<file path="config.mk">
export PLATFORM = ihp-sg13g2
export DESIGN_NAME = ram_port_arbiter
export DESIGN_NICKNAME = d
export VERILOG_FILES = /design/src/rtl/ram_port_arbiter.sv
export SDC_FILE = /design/constraint.sdc
export NUM_CORES = 1
export LEC_CHECK = 0
export BUFFER_PORTS_ARGS = -buffer_cell sg13g2_buf_4
export CORE_MARGIN = 20
export CORE_UTILIZATION = 44
export DETAILED_ROUTE_END_ITERATION = 8
export GPL_TIMING_DRIVEN = 0
export MAX_ROUTING_LAYER = Metal4
export PLACE_DENSITY = 0.83
export SLEW_MARGIN = 15
export SYNTH_ARGS = -nofsm -noshare
export SYNTH_HDL_FRONTEND = slang
export SYNTH_SLANG_ARGS = --single-unit
export TNS_END_PERCENT = 100
</file>
<file path="constraint.sdc">
create_clock -name clk -period 1 [get_ports clk]
set_input_delay 0.05 -clock clk [delete_from_list [all_inputs] [get_ports clk]]
set_output_delay 0.05 -clock clk [all_outputs]
set_load 0.005 [all_outputs]
</file>
<file path="src/rtl/ram_port_arbiter.sv">
// Arbitrates the single-port on-chip RAM between the CPU and the UART bootloader.
// One access per cycle, registered RAM strobes, read data routed back by a tag pipe.
module ram_port_arbiter #(
    parameter int unsigned ADDR_W    = 13,
    parameter int unsigned DATA_W    = 8,
    parameter int unsigned RD_LAT    = 1,
    parameter int unsigned MAX_BURST = 4
) (
    input  logic              clk,
    input  logic              rst,
    input  logic              boot_en,
    input  logic              cpu_req,
    input  logic              cpu_we,
    input  logic [ADDR_W-1:0] cpu_addr,
    input  logic [DATA_W-1:0] cpu_wdata,
    output logic              cpu_gnt,
    output logic              cpu_rvalid,
    output logic [DATA_W-1:0] cpu_rdata,
    input  logic              boot_req,
    input  logic              boot_we,
    input  logic [ADDR_W-1:0] boot_addr,
    input  logic [DATA_W-1:0] boot_wdata,
    output logic              boot_gnt,
    output logic              boot_rvalid,
    output logic [DATA_W-1:0] boot_rdata,
    output logic              ram_en,
    output logic              ram_we,
    output logic [ADDR_W-1:0] ram_addr,
    output logic [DATA_W-1:0] ram_di,
    input  logic [DATA_W-1:0] ram_do
);

    localparam int unsigned CntW = $clog2(MAX_BURST + 1);
    localparam logic [CntW-1:0] CntMax = CntW'(MAX_BURST);

    typedef enum logic [1:0] {StIdle, StCpu, StBoot} state_e;

    state_e            state_q, state_d;
    logic              last_boot_q, last_boot_d;
    logic [CntW-1:0]   burst_cnt_q, burst_cnt_d;
    logic              ram_en_q, ram_en_d;
    logic              ram_we_q, ram_we_d;
    logic [ADDR_W-1:0] ram_addr_q, ram_addr_d;
    logic [DATA_W-1:0] ram_di_q, ram_di_d;
    logic [RD_LAT:0]   tag_vld_q, tag_vld_d;
    logic [RD_LAT:0]   tag_boot_q, tag_boot_d;
    logic [DATA_W-1:0] cpu_rdata_q, cpu_rdata_d;
    logic [DATA_W-1:0] boot_rdata_q, boot_rdata_d;
    logic              grant_cpu, grant_boot, grant_any, grant_rd;

    // Grants are gated by rst so every output reads 0 while reset is held.
    always_comb begin
        grant_cpu  = 1'b0;
        grant_boot = 1'b0;
        if (!rst) begin
            if (cpu_req && boot_req) begin
                if (boot_en) begin
                    if (state_q == StBoot && burst_cnt_q >= CntMax) grant_cpu = 1'b1;
                    else                                            grant_boot = 1'b1;
                end else if (last_boot_q) begin
                    grant_cpu = 1'b1;
                end else begin
                    grant_boot = 1'b1;
                end
            end else begin
                grant_cpu  = cpu_req;
                grant_boot = boot_req;
            end
        end
    end

    assign grant_any = grant_cpu | grant_boot;
    assign grant_rd  = (grant_cpu & ~cpu_we) | (grant_boot & ~boot_we);

    always_comb begin
        state_d     = StIdle;
        last_boot_d = last_boot_q;
        burst_cnt_d = '0;
        if (grant_any) begin
            state_d     = grant_boot ? StBoot : StCpu;
            last_boot_d = grant_boot;
            if (grant_boot == last_boot_q) begin
                burst_cnt_d = (burst_cnt_q == CntMax) ? burst_cnt_q : burst_cnt_q + 1'b1;
            end else begin
                burst_cnt_d = CntW'(1);
            end
        end

        ram_en_d   = grant_any;
        ram_we_d   = grant_cpu ? cpu_we : (grant_boot & boot_we);
        ram_addr_d = grant_cpu ? cpu_addr : (grant_boot ? boot_addr : ram_addr_q);
        ram_di_d   = grant_cpu ? cpu_wdata : (grant_boot ? boot_wdata : ram_di_q);

        // Stage k is aligned with the cycle k after ram_en; stage RD_LAT meets ram_do.
        tag_vld_d  = {tag_vld_q[RD_LAT-1:0], grant_rd};
        tag_boot_d = {tag_boot_q[RD_LAT-1:0], grant_boot};
    end

    assign cpu_rvalid  = tag_vld_q[RD_LAT] & ~tag_boot_q[RD_LAT];
    assign boot_rvalid = tag_vld_q[RD_LAT] & tag_boot_q[RD_LAT];

    // Pass ram_do through on the rvalid cycle, then hold it until the next rvalid.
    always_comb begin
        cpu_rdata_d  = cpu_rvalid ? ram_do : cpu_rdata_q;
        boot_rdata_d = boot_rvalid ? ram_do : boot_rdata_q;
    end

    assign cpu_rdata  = cpu_rdata_d;
    assign boot_rdata = boot_rdata_d;
    assign cpu_gnt    = grant_cpu;
    assign boot_gnt   = grant_boot;
    assign ram_en     = ram_en_q;
    assign ram_we     = ram_we_q;
    assign ram_addr   = ram_addr_q;
    assign ram_di     = ram_di_q;

    always_ff @(posedge clk or posedge rst) begin
        if (rst) begin
            state_q      <= StIdle;
            last_boot_q  <= 1'b1;
            burst_cnt_q  <= '0;
            ram_en_q     <= 1'b0;
            ram_we_q     <= 1'b0;
            ram_addr_q   <= '0;
            ram_di_q     <= '0;
            tag_vld_q    <= '0;
            tag_boot_q   <= '0;
            cpu_rdata_q  <= '0;
            boot_rdata_q <= '0;
        end else begin
            state_q      <= state_d;
            last_boot_q  <= last_boot_d;
            burst_cnt_q  <= burst_cnt_d;
            ram_en_q     <= ram_en_d;
            ram_we_q     <= ram_we_d;
            ram_addr_q   <= ram_addr_d;
            ram_di_q     <= ram_di_d;
            tag_vld_q    <= tag_vld_d;
            tag_boot_q   <= tag_boot_d;
            cpu_rdata_q  <= cpu_rdata_d;
            boot_rdata_q <= boot_rdata_d;
        end
    end

endmodule

</file>
; ---- Yosys cells after proc, flatten, opt, wreduce, memory -nomap -nowiden
; Cells that the tools add are included.
[op_classes]
addsub = 1
n_lt_le_gt_ge = 1
eq_ne = 4
mux = 22
bitwise_logic = 10
reduce_logical = 3
[ops]
columns = op, count
row1 = $mux W8, 4
row2 = $mux W13, 2
row3 = $mux W1, 11
row4 = $mux W3, 3
row5 = $and A1 B1 Y1, 5
row6 = $mux W2, 2
row7 = $add A3 B1 Y3 const B, 1
row8 = $eq A3 B3 Y1 const B, 1
row9 = $ge A3 B3 Y1 const B, 1
row10 = $ne A3 B3 Y1 const B, 1
row11 = $not A1 Y1, 3
row12 = $eq A2 B2 Y1 const B, 1
row13 = $logic_and A1 B1 Y1, 2
row14 = $or A1 B1 Y1, 2
row15 = $reduce_bool A2 Y1, 1
row16 = $eq A1 B1 Y1, 1
[totals]
ff_bits = 49
inputBits = 57
out_inout_bits = 43
elab_cells = 52

; ---- Depth between registers and ports, before layout
; Gate-level depths: netlist of the first run.
[depth]
word_depth = 9
ltp_mapped = 6
ltp_nobuf = 4

; ---- Worst setup path before layout of the first run
; Ideal clock, no wire load.
[synth_timing]
kind = input to register
start = input port rst
end = register ram_addr_q[0], in the netlist ram_addr[0]
setup_time_ns = 0.116
arrival_ns = 0.844
t_required_ns = 0.884
slack_ns = 0.039
path_stages = 6
path_buffers = 2
path_cell_list = buf_8 inv_4 nand2_1 a21oi_2 buf_8 a21o_1
[synth_between]
elab_chain_len = 2
word_cells_on_any_way = 4
classes_between = mux: 3 / reduce/logical: 1
[synth_rtl]
columns = item, line_no
row1 = "start, declared", 10  ; input logic rst,
row2 = $mux W1, 55  ; if (!rst) begin
row3 = named net boot_gnt, 23  ; output logic boot_gnt,
row4 = $reduce_bool A2 Y1 (no line), --
row5 = "end signal, assigned", 136  ; ram_addr_q <= ram_addr_d;
row6 = "end, declared", 43  ; logic [ADDR_W-1:0] ram_addr_q, ram_addr_d;
; The timed path passes the listed nets, and every way through them passes these cells.
; A chain may end at the register's enable or synchronous reset.

; ---- Final worst setup path of the first run
[layout_timing]
start = register burst_cnt_q[2]
end = output port boot_gnt
[layout_between]
elab_chain_len = 6
[layout_rtl]
columns = item, line_no
row1 = "start, declared", 40  ; logic [CntW-1:0] burst_cnt_q, burst_cnt_d;
row2 = "start signal, assigned", 133  ; burst_cnt_q <= burst_cnt_d;
row3 = $ge A3 B3 Y1, 58  ; if (state_q == StBoot && burst_cnt_q >= CntMax) grant_cpu = 1'b1;
row4 = $logic_and A1 B1 Y1, 58
row5 = $mux W1, 58
row6 = $mux W1, 57  ; if (boot_en) begin
row7 = $mux W1, 56  ; if (cpu_req && boot_req) begin
row8 = $mux W1, 55
row9 = "end, declared", 23
; No other way between the ends.

==> flow_summary_export.csv, run 1 <==
group,metric,value,unit
status,outcome,"finished with violations",
status,violations,"setup timing",
clock_network,h-tree-depth,3,
sta,fin_crit_sh,1.04,
drt,viasPerCell,5.97,
sta,grt_setup_unrepaired,"true",
run,cap_violations,0,
yosys,yosysTopAreaCellShare,0.578,
global_routing,overflow,0,
drt,wl_per_cell,31.1,microns
yosys,yosys.area_share.simple,0.105,
place,place_congestion,0.731,
yosys,synth_comb_area_leader,"compound AO/OA/AOI/OAI gates",
yosys,yosys_most_used_dff,"dfrbpq_1",
drt,ant_nets,0,
yosys,yosys.area.top_type,"dfrbpq_1",
yosys,postSynthCellCount,208,
sta,skew,0.0102,ns
pwr,ir_drop,6.95,mV
sta,max_clock_freq,962,MHz
floorplanning,die_w,136,microns
global_routing,metal2_usage,0.205,
clock_network,cts_made_buffers,9,
global_routing,grt_pass1_wl,16.3,mm
drt,drtIter0Drc,216,
yosys,synth.avg_cell_area,19.6,sq um
finish,final_util,0.743,
sta,slew_headroom,0.893,
critical_path,path_buf_inv,2,
drt,post-route-drc-count,0,
critical_path,path_depth,5,
critical_path,critPathArrivalTime,0.99,ns
worst_hold_path,whs_path_depth,2,
yosys,synth_area_leaders,"dfrbpq_1, o21ai_1, a21o_1, mux2_1, nand2_1",
clock_network,cts_tree,"built",
global_routing,antenna_found_initial,0,
pwr,powerDensity,767,mW/mm^2
yosys,synth_commonest_cells,"dfrbpq_1, o21ai_1, nand2_1",
sta,hold_viol,0,
clock_network,path_clk_slew,0.05,ns
yosys,synth-compound-area-share,0.184,
global_routing,grt_max_degree,9,
global_routing,grtUsagemetal4,0.00129,
yosys,synth_area,0.00407,sq mm
critical_path,end_kind,"output port",
sta,worst_slack,-0.0396,ns
pwr,p_leak,0.210,uW
place,dp_slack,-0.728,ns
floorplanning,rows,24,
critical_path,worst_path_largest_cell_delay,0.20,ns
critical_path,crit_chain,"nand3b_1 -> a21oi_2 -> a21oi_2 -> buf_8 -> buf_8",
critical_path,critical_path_required,0.95,ns
yosys,synth-seq-cells,48,
place,place_hpwl,8.03,mm
yosys,yosysWarnings,1,
sta,setup_violations,9,
yosys,yosysMostFrequentCell,"dfrbpq_1",
finish,drive_gt1_frac,0.395,
critical_path,worstPathMaxFanout,4,
global_routing,grt_usage,0.113,
floorplanning,top_level_ports,100,
yosys,synthDistinctLibCells,27,
global_routing,top_usage_layer,"Metal2",
critical_path,crit_type,"reg2out",
clock_network,clk_latency,0.23,ns
sta,drv_slew,0,
yosys,ys_seq_area_frac,0.578,
finish,fin_nets,431,
yosys,syn_nets,265,
critical_path,cp_top_family,"compound AO/OA/AOI/OAI gates",
yosys,muxShareOfSynthArea,0.0763,
finish,n_antenna_cell,0,
floorplanning,start_util,0.469,
critical_path,crit_slowest_cell,"dfrbpq_2",
drt,dr_total_vias,2222,
critical_path,start_kind,"register",
finish,n_fill_cell,340,
clock_network,clock_path_buffers,2,
place,numPortBuffers,97,
critical_path,ff2ff_path_depth,6,
floorplanning,die_h,136,microns
worst_hold_path,hold_path.class,"in2reg",
sta,worst_pin_slew,0.267,ns
yosys,synthXorXnorAreaFrac,0.00714,
drt,drtPass1Iterations,4,
global_routing,grt.metal3_usage,0.127,
global_routing,grt_pass1_vias,2255,
drt,routed_wl,11.6,mm
sta,min_period,1.04,ns
clock_network,cts.sinks,48,
sta,drv_fanout,0,
floorplanning,design.core.area,0.00867,sq mm
finish,area_growth,58.3,%
floorplanning,die_area,0.0185,sq mm
clock_network,root_buffer,"buf_4",
floorplanning,nWellTaps,0,
-- power breakdown --
part / internal (uW) / total, uW / switching (uW)
registers: 2980 / 3070 / 90.1
logic: 698 / 1110 / 412
clock network: 332 / 757 / 425
-- metrics by stage --
| stage | instances | hold slack [ns] | total power [uW] | TNS, ns | cell area (sq um) |
|---|---|---|---|---|---|
| 4_1_cts | 364 | 0.00310 | 4880 | -0.688 | 6280 |
| 3_3_place_gp | 305 | 0.184 | 4000 | -3.62 | 5480 |
| 6_report | 372 | 0.0166 | 4940 | -0.105 | 6440 |
| 2_1_floorplan | 208 | 0.174 | 3430 | 0 | 4070 |
| 3_5_place_dp | 328 | 0.187 | 4060 | -17.35 | 5640 |
| 5_1_grt | 372 | 0.00510 | 5110 | -0.803 | 6440 |
-- logic make-up (layout without fill, tap and decap cells) --
| kind of cell | after synthesis | count (layout) |
|---|---|---|
| xor+xnor | 2 | 2 |
| buf+inv | 19 | 183 |
| mux | 17 | 17 |
| simple gates | 51 | 51 |
| flops | 48 | 48 |
| compound gates | 71 | 71 |
-- placed cells by master, fill, tap and decap left out, drive strengths merged, types with 6 or more instances in the layout --
| master | synthesis | final |
|---|---|---|
| dlygate4sd3 | 0 | 21 |
| buf | 14 | 157 |
| nor2 | 6 | 6 |
| o21ai | 43 | 43 |
| nor3 | 6 | 6 |
| dfrbpq | 48 | 48 |
| mux2 | 17 | 17 |
| nand2 | 26 | 26 |
| a21o | 24 | 24 |
-- final cells by class --
cell class	count	area (sq um)	share of cell area
sequential	48	2360	0.366
timing repair buffer	157	2210	0.343
multi-input combinational	141	1560	0.242
buffer	12	154	0.0239
clock buffer	9	131	0.0203
inverter	5	32.7	0.00507
-- flip-flops by register name (all words and copies together), names as in the netlist --
signal	flops
ram_we	1
last_boot_q	1
tag_boot_q	2
ram_addr	13
tag_vld_q	2
cpu_rdata_q	8
burst_cnt_q	3
boot_rdata_q	8
ram_en	1
state_q	1
ram_di	8
-- per-layer routing --
layer	part of all wire	up-vias	wire (microns)
Metal5	0	-	0
Metal1	-	1093	-
Metal2	0.52	1049	5970
Metal3	0.44	80	5080
Metal4	0.044	0	514
-- final timing paths --
check,start,slack (ns),end
max,burst_cnt_q[2],-0.04,boot_gnt
min,boot_we,0.02,ram_we
max reg2reg,burst_cnt_q[2],-0.01,ram_addr[3]
min reg2reg,tag_vld_q[0],0.20,tag_vld_q[1]
max in group asynchronous,rst,0.26,cpu_rdata_q[4]
min in group asynchronous,rst,0.20,burst_cnt_q[2]
-- what timing repair did --
action | in CTS | in global routing
pin swaps | 4 | 15
hold buffers | 21 | 0
gates resized for setup | 24 | 19
setup buffers | 10 | 11
setup endpoints to repair | 43 | 35
endpoints found under the hold margin | 21 | 0
Note: power is estimated with default switching activity, not from simulation.
==> run 2: changes to the inputs <==
- ABC_AREA: unset -> 1
- PLACE_DENSITY: 0.83 -> 0.84
==> run 2 against run 1 <==
Effect of this change:
- the flow now finishes without violations
- register-to-register slack better by 0.05 ns
- worst hold slack got worse by 0.0064 ns
- final cell count grew 7.0%
- first-iteration DRC count down 16%
- clock-buffer cell count is the same
- critical path type unchanged
- critical endpoint is now cpu_rdata[6]
==> flow_summary_export.csv, run 2 <==
group,metric,value,unit
sta,min_period,0.997,ns
global_routing,grt_pass1_vias,2256,
clock_network,clk_latency,0.23,ns
sta,drv_fanout,0,
yosys,muxShareOfSynthArea,0,
yosys,synthXorXnorAreaFrac,0.00755,
critical_path,end_kind,"output port",
critical_path,cp_common_cell,"buf_8",
yosys,yosys.area_share.simple,0.267,
global_routing,grt_pass1_wl,15.7,mm
worst_hold_path,hold_path.class,"in2reg",
finish,n_fill_cell,336,
critical_path,critPathArrivalTime,0.95,ns
drt,post-route-drc-count,0,
yosys,synthDistinctLibCells,19,
global_routing,overflow,0,
critical_path,crit_chain,"nor2b_2 -> buf_2 -> buf_8 -> nor2_2 -> a21oi_2 -> buf_8",
finish,largest_register_ffs,13,
floorplanning,top_level_ports,100,
sta,drv_slew,0,
clock_network,cts_made_buffers,9,
drt,routed_wl,11.4,mm
finish,multi_input_area,0.00127,sq mm
finish,fin_area,0.00636,sq mm
yosys,synth-seq-cells,48,
yosys,syn_nets,277,
yosys,synth.avg_cell_area,17.5,sq um
floorplanning,die_h,134,microns
critical_path,critical_path_required,0.95,ns
sta,fin_crit_sh,0.997,
sta,slew_headroom,0.902,
yosys,ys_seq_area_frac,0.611,
floorplanning,die_w,134,microns
sta,fin_hold_ws,0.0102,ns
floorplanning,nWellTaps,0,
sta,setup_violations,0,
clock_network,cts.sinks,48,
yosys,yosys.area.top_type,"dfrbpq_1",
finish,layoutNonFillerInstCount,398,
clock_network,clock_path_buffers,2,
sta,hold_viol,0,
critical_path,worstPathMaxFanout,8,
yosys,yosysTopAreaCellShare,0.611,
critical_path,crit_slowest_cell,"dfrbpq_2",
place,numPortBuffers,99,
critical_path,crit_type,"reg2out",
yosys,synth_area,0.00385,sq mm
finish,fin_nets,457,
pwr,powerDensity,764,mW/mm^2
yosys,synth_comb_area_leader,"simple AND/OR/NAND/NOR gates",
yosys,synth_commonest_cells,"nand2_1, dfrbpq_1, nand3_1",
floorplanning,design.core.area,0.00845,sq mm
place,dp_cells,335,
place,place_hpwl,7.21,mm
sta,grt_setup_unrepaired,"true",
drt,ant_nets,0,
clock_network,h-tree-depth,3,
finish,area_growth,65.4,%
sta,skew,0.00828,ns
place,post_dp_cell_area,0.00540,sq mm
drt,drtIter0Drc,181,
finish,final_common_cell,"buf_4",
drt,dr_total_vias,2219,
critical_path,start_kind,"register",
critical_path,worst_path_largest_cell_delay,0.19,ns
floorplanning,start_util,0.455,
clock_network,root_buffer,"buf_4",
clock_network,path_clk_slew,0.05,ns
place,place_congestion,0.722,
run,cap_violations,0,
global_routing,grt_usage,0.115,
sta,max_clock_freq,1000,MHz
yosys,yosys_most_used_dff,"dfrbpq_1",
floorplanning,rows,24,
global_routing,antenna_found_initial,0,
pwr,p_leak,0.200,uW
clock_network,cts_tree,"built",
sta,setup-tns-final,0,ns
floorplanning,die_area,0.0178,sq mm
sta,worst_pin_slew,0.246,ns
yosys,synth-compound-area-share,0.0472,
status,outcome,"finished clean",
pwr,ir_drop,10.1,mV
global_routing,grt_max_degree,9,
yosys,postSynthCellCount,220,
finish,most-common-layout-cells,"buf_4, nand2_1, dfrbpq_1",
yosys,yosysMostFrequentCell,"nand2_1",
yosys,synth_area_leaders,"dfrbpq_1, nand2_1, nand3_1, nand2_2, o21ai_1",
pwr,fin_total_pwr,4860,uW
drt,drtPass1Iterations,4,
finish,seq_area,0.00236,sq mm
finish,n_antenna_cell,0,
yosys,yosysWarnings,1,
drt,wl_per_cell,28.6,microns
finish,drive_gt1_frac,0.405,
drt,viasPerCell,5.58,
==> run 2: cell count changes after synthesis, sizes merged, moves of 13 or more <==
cell,delta
a21o,-24
nand2,+59
o21ai,-32
mux2,-17
inv,+13
nand3,+22
==> run 2: what timing repair did <==
item / 4_1_cts / 5_1_grt
gates resized for setup: 23 / 10
hold endpoints to repair: 21 / 3
pin swaps: 4 / 7
hold buffers: 27 / 4
gates cloned: 0 / 0
setup buffers: 12 / 13
endpoints found under the setup margin: 40 / 36
==> run 2: layout make-up <==
cell class,count,area share
Inverter,18,0.0185
Clock buffer,9,0.0205
Multi-Input combinational cell,146,0.200
Timing Repair Buffer,170,0.369
Sequential cell,48,0.371
Buffer,7,0.0208
==> run 2: metal layers <==
layer   wire length, microns  track usage  up-vias  part of all wire
Metal5                     0            -        -                 0
Metal4                   399     0.000809        0             0.035
Metal3                  4590        0.121       80              0.40
Metal2                  6400        0.220     1045              0.56
Metal1                     -            -     1094                 -
==> run 2: path summary, 6_finish.rpt <==
path / cells after the start / slack [ns] / from / endpoint
setup / recovery: 6 / 0.003 / tag_vld_q[1] / cpu_rdata[6]
hold / removal: 3 / 0.01 / boot_addr[9] / ram_addr[9]
setup reg to reg: 9 / 0.04 / tag_boot_q[0] / ram_addr[0]
hold reg to reg: 0 / 0.20 / tag_vld_q[0] / tag_vld_q[1]
max in group asynchronous: 5 / 0.27 / rst / cpu_rdata_q[4]
min in group asynchronous: 3 / 0.18 / rst / tag_boot_q[1]
==> run 2: cell families (layout without fill, tap and decap cells) <==
| family | after synthesis | count (layout) |
|---|---|---|
| and+or+nand+nor | 124 | 124 |
| DFF | 48 | 48 |
| buffers and inverters | 26 | 204 |
| AOI/OAI and AO/OA | 20 | 20 |
| xor gates and xnor gates | 2 | 2 |
==> run 2: power by group <==
part	total (uW)	switching, uW	internal (uW)
Combinational	1070	423	643
Clock	737	406	331
Sequential	3050	91.4	2960
Total	4860	921	3940
==> run 2: through the flow <==
step / utilization / setup slack [ns]
4_1_cts: 0.730 / -0.00405
3_5_place_dp: 0.639 / -0.0804
6_report: 0.753 / 0.00328
2_1_floorplan: - / 0.216
5_1_grt: 0.753 / -0.0737
3_3_place_gp: 0.626 / 0.0266
==> run 2: critical path: cells and delay by family (launching register included) <==
| family | cells | cell delay, ns |
|---|---|---|
| flip-flops | 1 | 0.19 |
| buffers and inverters | 3 | 0.28 |
| AO/OA/AOI/OAI | 1 | 0.09 |
| AND/OR/NAND/NOR | 2 | 0.15 |
==> run 3: changes to the inputs <==
- HOLD_SLACK_MARGIN: unset -> 0.03
==> run 3 against run 2 <==
Effect of this change:
- clock skew grew 0.00099 ns
- worst setup slack lost 0.0024 ns
- non-clock buffer count is 16 higher
- clock power increased by 2%
- total power increased by 1.8%
- largest power group unchanged
==> flow_summary_export.csv, run 3 (same netlist as run 2, synthesis figures left out) <==
group,metric,value,unit
status,outcome,"finished clean",
sta,max_clock_freq,1000,MHz
global_routing,grt_pass1_vias,2432,
critical_path,crit_slowest_cell,"dfrbpq_2",
finish,fin_area,0.00676,sq mm
worst_hold_path,min_from,"ram_do[4]",
critical_path,path_buf_inv,3,
critical_path,critPathArrivalTime,0.95,ns
clock_network,path_clk_slew,0.05,ns
finish,area_growth,75.6,%
pwr,powerDensity,732,mW/mm^2
drt,routed_wl,12.3,mm
pwr,ir_drop,9.28,mV
sta,fin_crit_sh,0.999,
critical_path,crit_type,"reg2out",
clock_network,clock_path_buffers,2,
clock_network,clk_latency,0.23,ns
place,place_hpwl,7.21,mm
drt,post-route-drc-count,0,
floorplanning,die_h,134,microns
place,post_dp_cell_area,0.00540,sq mm
clock_network,root_buffer,"buf_4",
drt,drtIter0Drc,152,
critical_path,crit_chain,"nor2b_2 -> buf_2 -> buf_8 -> nor2_2 -> a21oi_2 -> buf_8",
finish,n_fill_cell,273,
critical_path,end_kind,"output port",
global_routing,grt_pass1_wl,18.0,mm
pwr,p_leak,0.194,uW
drt,wl_per_cell,29.8,microns
critical_path,worstReg2RegStart,"last_boot_q",
clock_network,cts_tree,"built",
drt,ant_nets,0,
finish,n_antenna_cell,0,
critical_path,critical_path_required,0.95,ns
drt,drtPass1Iterations,6,
sta,setup_violations,0,
critical_path,cp_common_cell,"buf_8",
finish,final_common_cell,"buf_4",
worst_hold_path,hold_path.class,"in2reg",
sta,min_period,0.999,ns
pwr,fin_total_pwr,4950,uW
floorplanning,die_area,0.0178,sq mm
global_routing,overflow,0,
critical_path,worstPathMaxFanout,8,
critical_path,worst_path_largest_cell_delay,0.19,ns
finish,most-common-layout-cells,"buf_4, nand2_1, dlygate4sd3_1",
finish,drive_gt1_frac,0.406,
clock_network,cts_made_buffers,9,
critical_path,cp_top_family,"buffers and inverters",
finish,fin_nets,473,
floorplanning,design.core.area,0.00845,sq mm
global_routing,grt_usage,0.132,
place,numPortBuffers,99,
critical_path,start_kind,"register",
global_routing,antenna_found_initial,0,
floorplanning,nWellTaps,0,
global_routing,grt_max_degree,9,
floorplanning,rows,24,
floorplanning,start_util,0.455,
floorplanning,top_level_ports,100,
sta,drv_slew,0,
sta,worst_pin_slew,0.247,ns
sta,grt_setup_unrepaired,"true",
finish,largest_register_ffs,13,
run,cap_violations,0,
drt,dr_total_vias,2276,
sta,hold_viol,0,
clock_network,cts.sinks,48,
drt,viasPerCell,5.50,
critical_path,critPathLaunch,"tag_vld_q[1]",
place,place_congestion,0.722,
clock_network,h-tree-depth,3,
sta,skew,0.00927,ns
sta,drv_fanout,0,
floorplanning,die_w,134,microns
sta,slew_headroom,0.901,
-- run 3: cell count changes in the layout (fill, tap and decap cells not counted), sizes merged --
cell / previous run / this run
dlygate4sd3: 31 / 49
buf: 155 / 153
-- run 3: repair_timing --
action / 4_1_cts / 5_1_grt
cloned: 0 / 0
pin swaps: 4 / 9
endpoints found under the setup margin: 40 / 36
gates resized for setup: 23 / 22
setup buffers: 12 / 10
endpoints found under the hold margin: 27 / 1
hold buffers: 48 / 1
-- run 3: worst paths after layout --
path | end | slack [ns] | depth (start not counted)
worst max-delay path | cpu_rdata[6] | 0.0008 | 6
worst min-delay path | cpu_rdata_q[4] | 0.04 | 3
worst max register to register | ram_addr[1] | 0.04 | 9
worst min register to register | tag_vld_q[1] | 0.20 | 0
max in group asynchronous | boot_rdata_q[3] | 0.26 | 5
min in group asynchronous | tag_boot_q[1] | 0.18 | 3
-- run 3: worst register-to-register path, stage by stage (launching register included) --
cell      delay [ns]
dfrbpq_2        0.20
inv_2           0.04
nand2b_1        0.05
nand3_1         0.10
nand2_2         0.07
inv_4           0.05
buf_8           0.08
buf_8           0.09
nand2_1         0.05
nand3_1         0.10
-- run 3: per-layer routing --
layer   vias to the layer above  track usage  wire length, microns
Metal1                     1118            -                     -
Metal2                     1080        0.261                  6730
Metal3                       78        0.129                  4980
Metal4                        0      0.00863                   599
Metal5                        -            -                     0
-- run 3: layout make-up --
| cell class | count | area [sq um] | area share |
|---|---|---|---|
| inverter | 18 | 118 | 0.0175 |
| buffer | 8 | 156 | 0.0231 |
| multi-input combinational | 146 | 1300 | 0.192 |
| sequential | 48 | 2360 | 0.349 |
| clock buffer | 9 | 131 | 0.0193 |
| timing repair buffer | 185 | 2700 | 0.399 |
-- run 3: power breakdown --
group	internal [uW]	switching (uW)
clock	331	418
sequential	2960	91.0
combinational	698	444
total	3990	954
-- run 3: stage by stage --
step                setup WS, ns  hold WS (ns)   TNS, ns   util  instances
CTS                     -0.00405        0.0311  -0.00802  0.771        404
global placement          0.0266         0.185         0  0.626        319
detailed placement       -0.0804         0.185     -1.10  0.639        335
finish                  0.000833        0.0357         0  0.800        414
global route             -0.0742        0.0341    -0.676  0.800        414
floorplan                  0.216         0.131         0      -        220
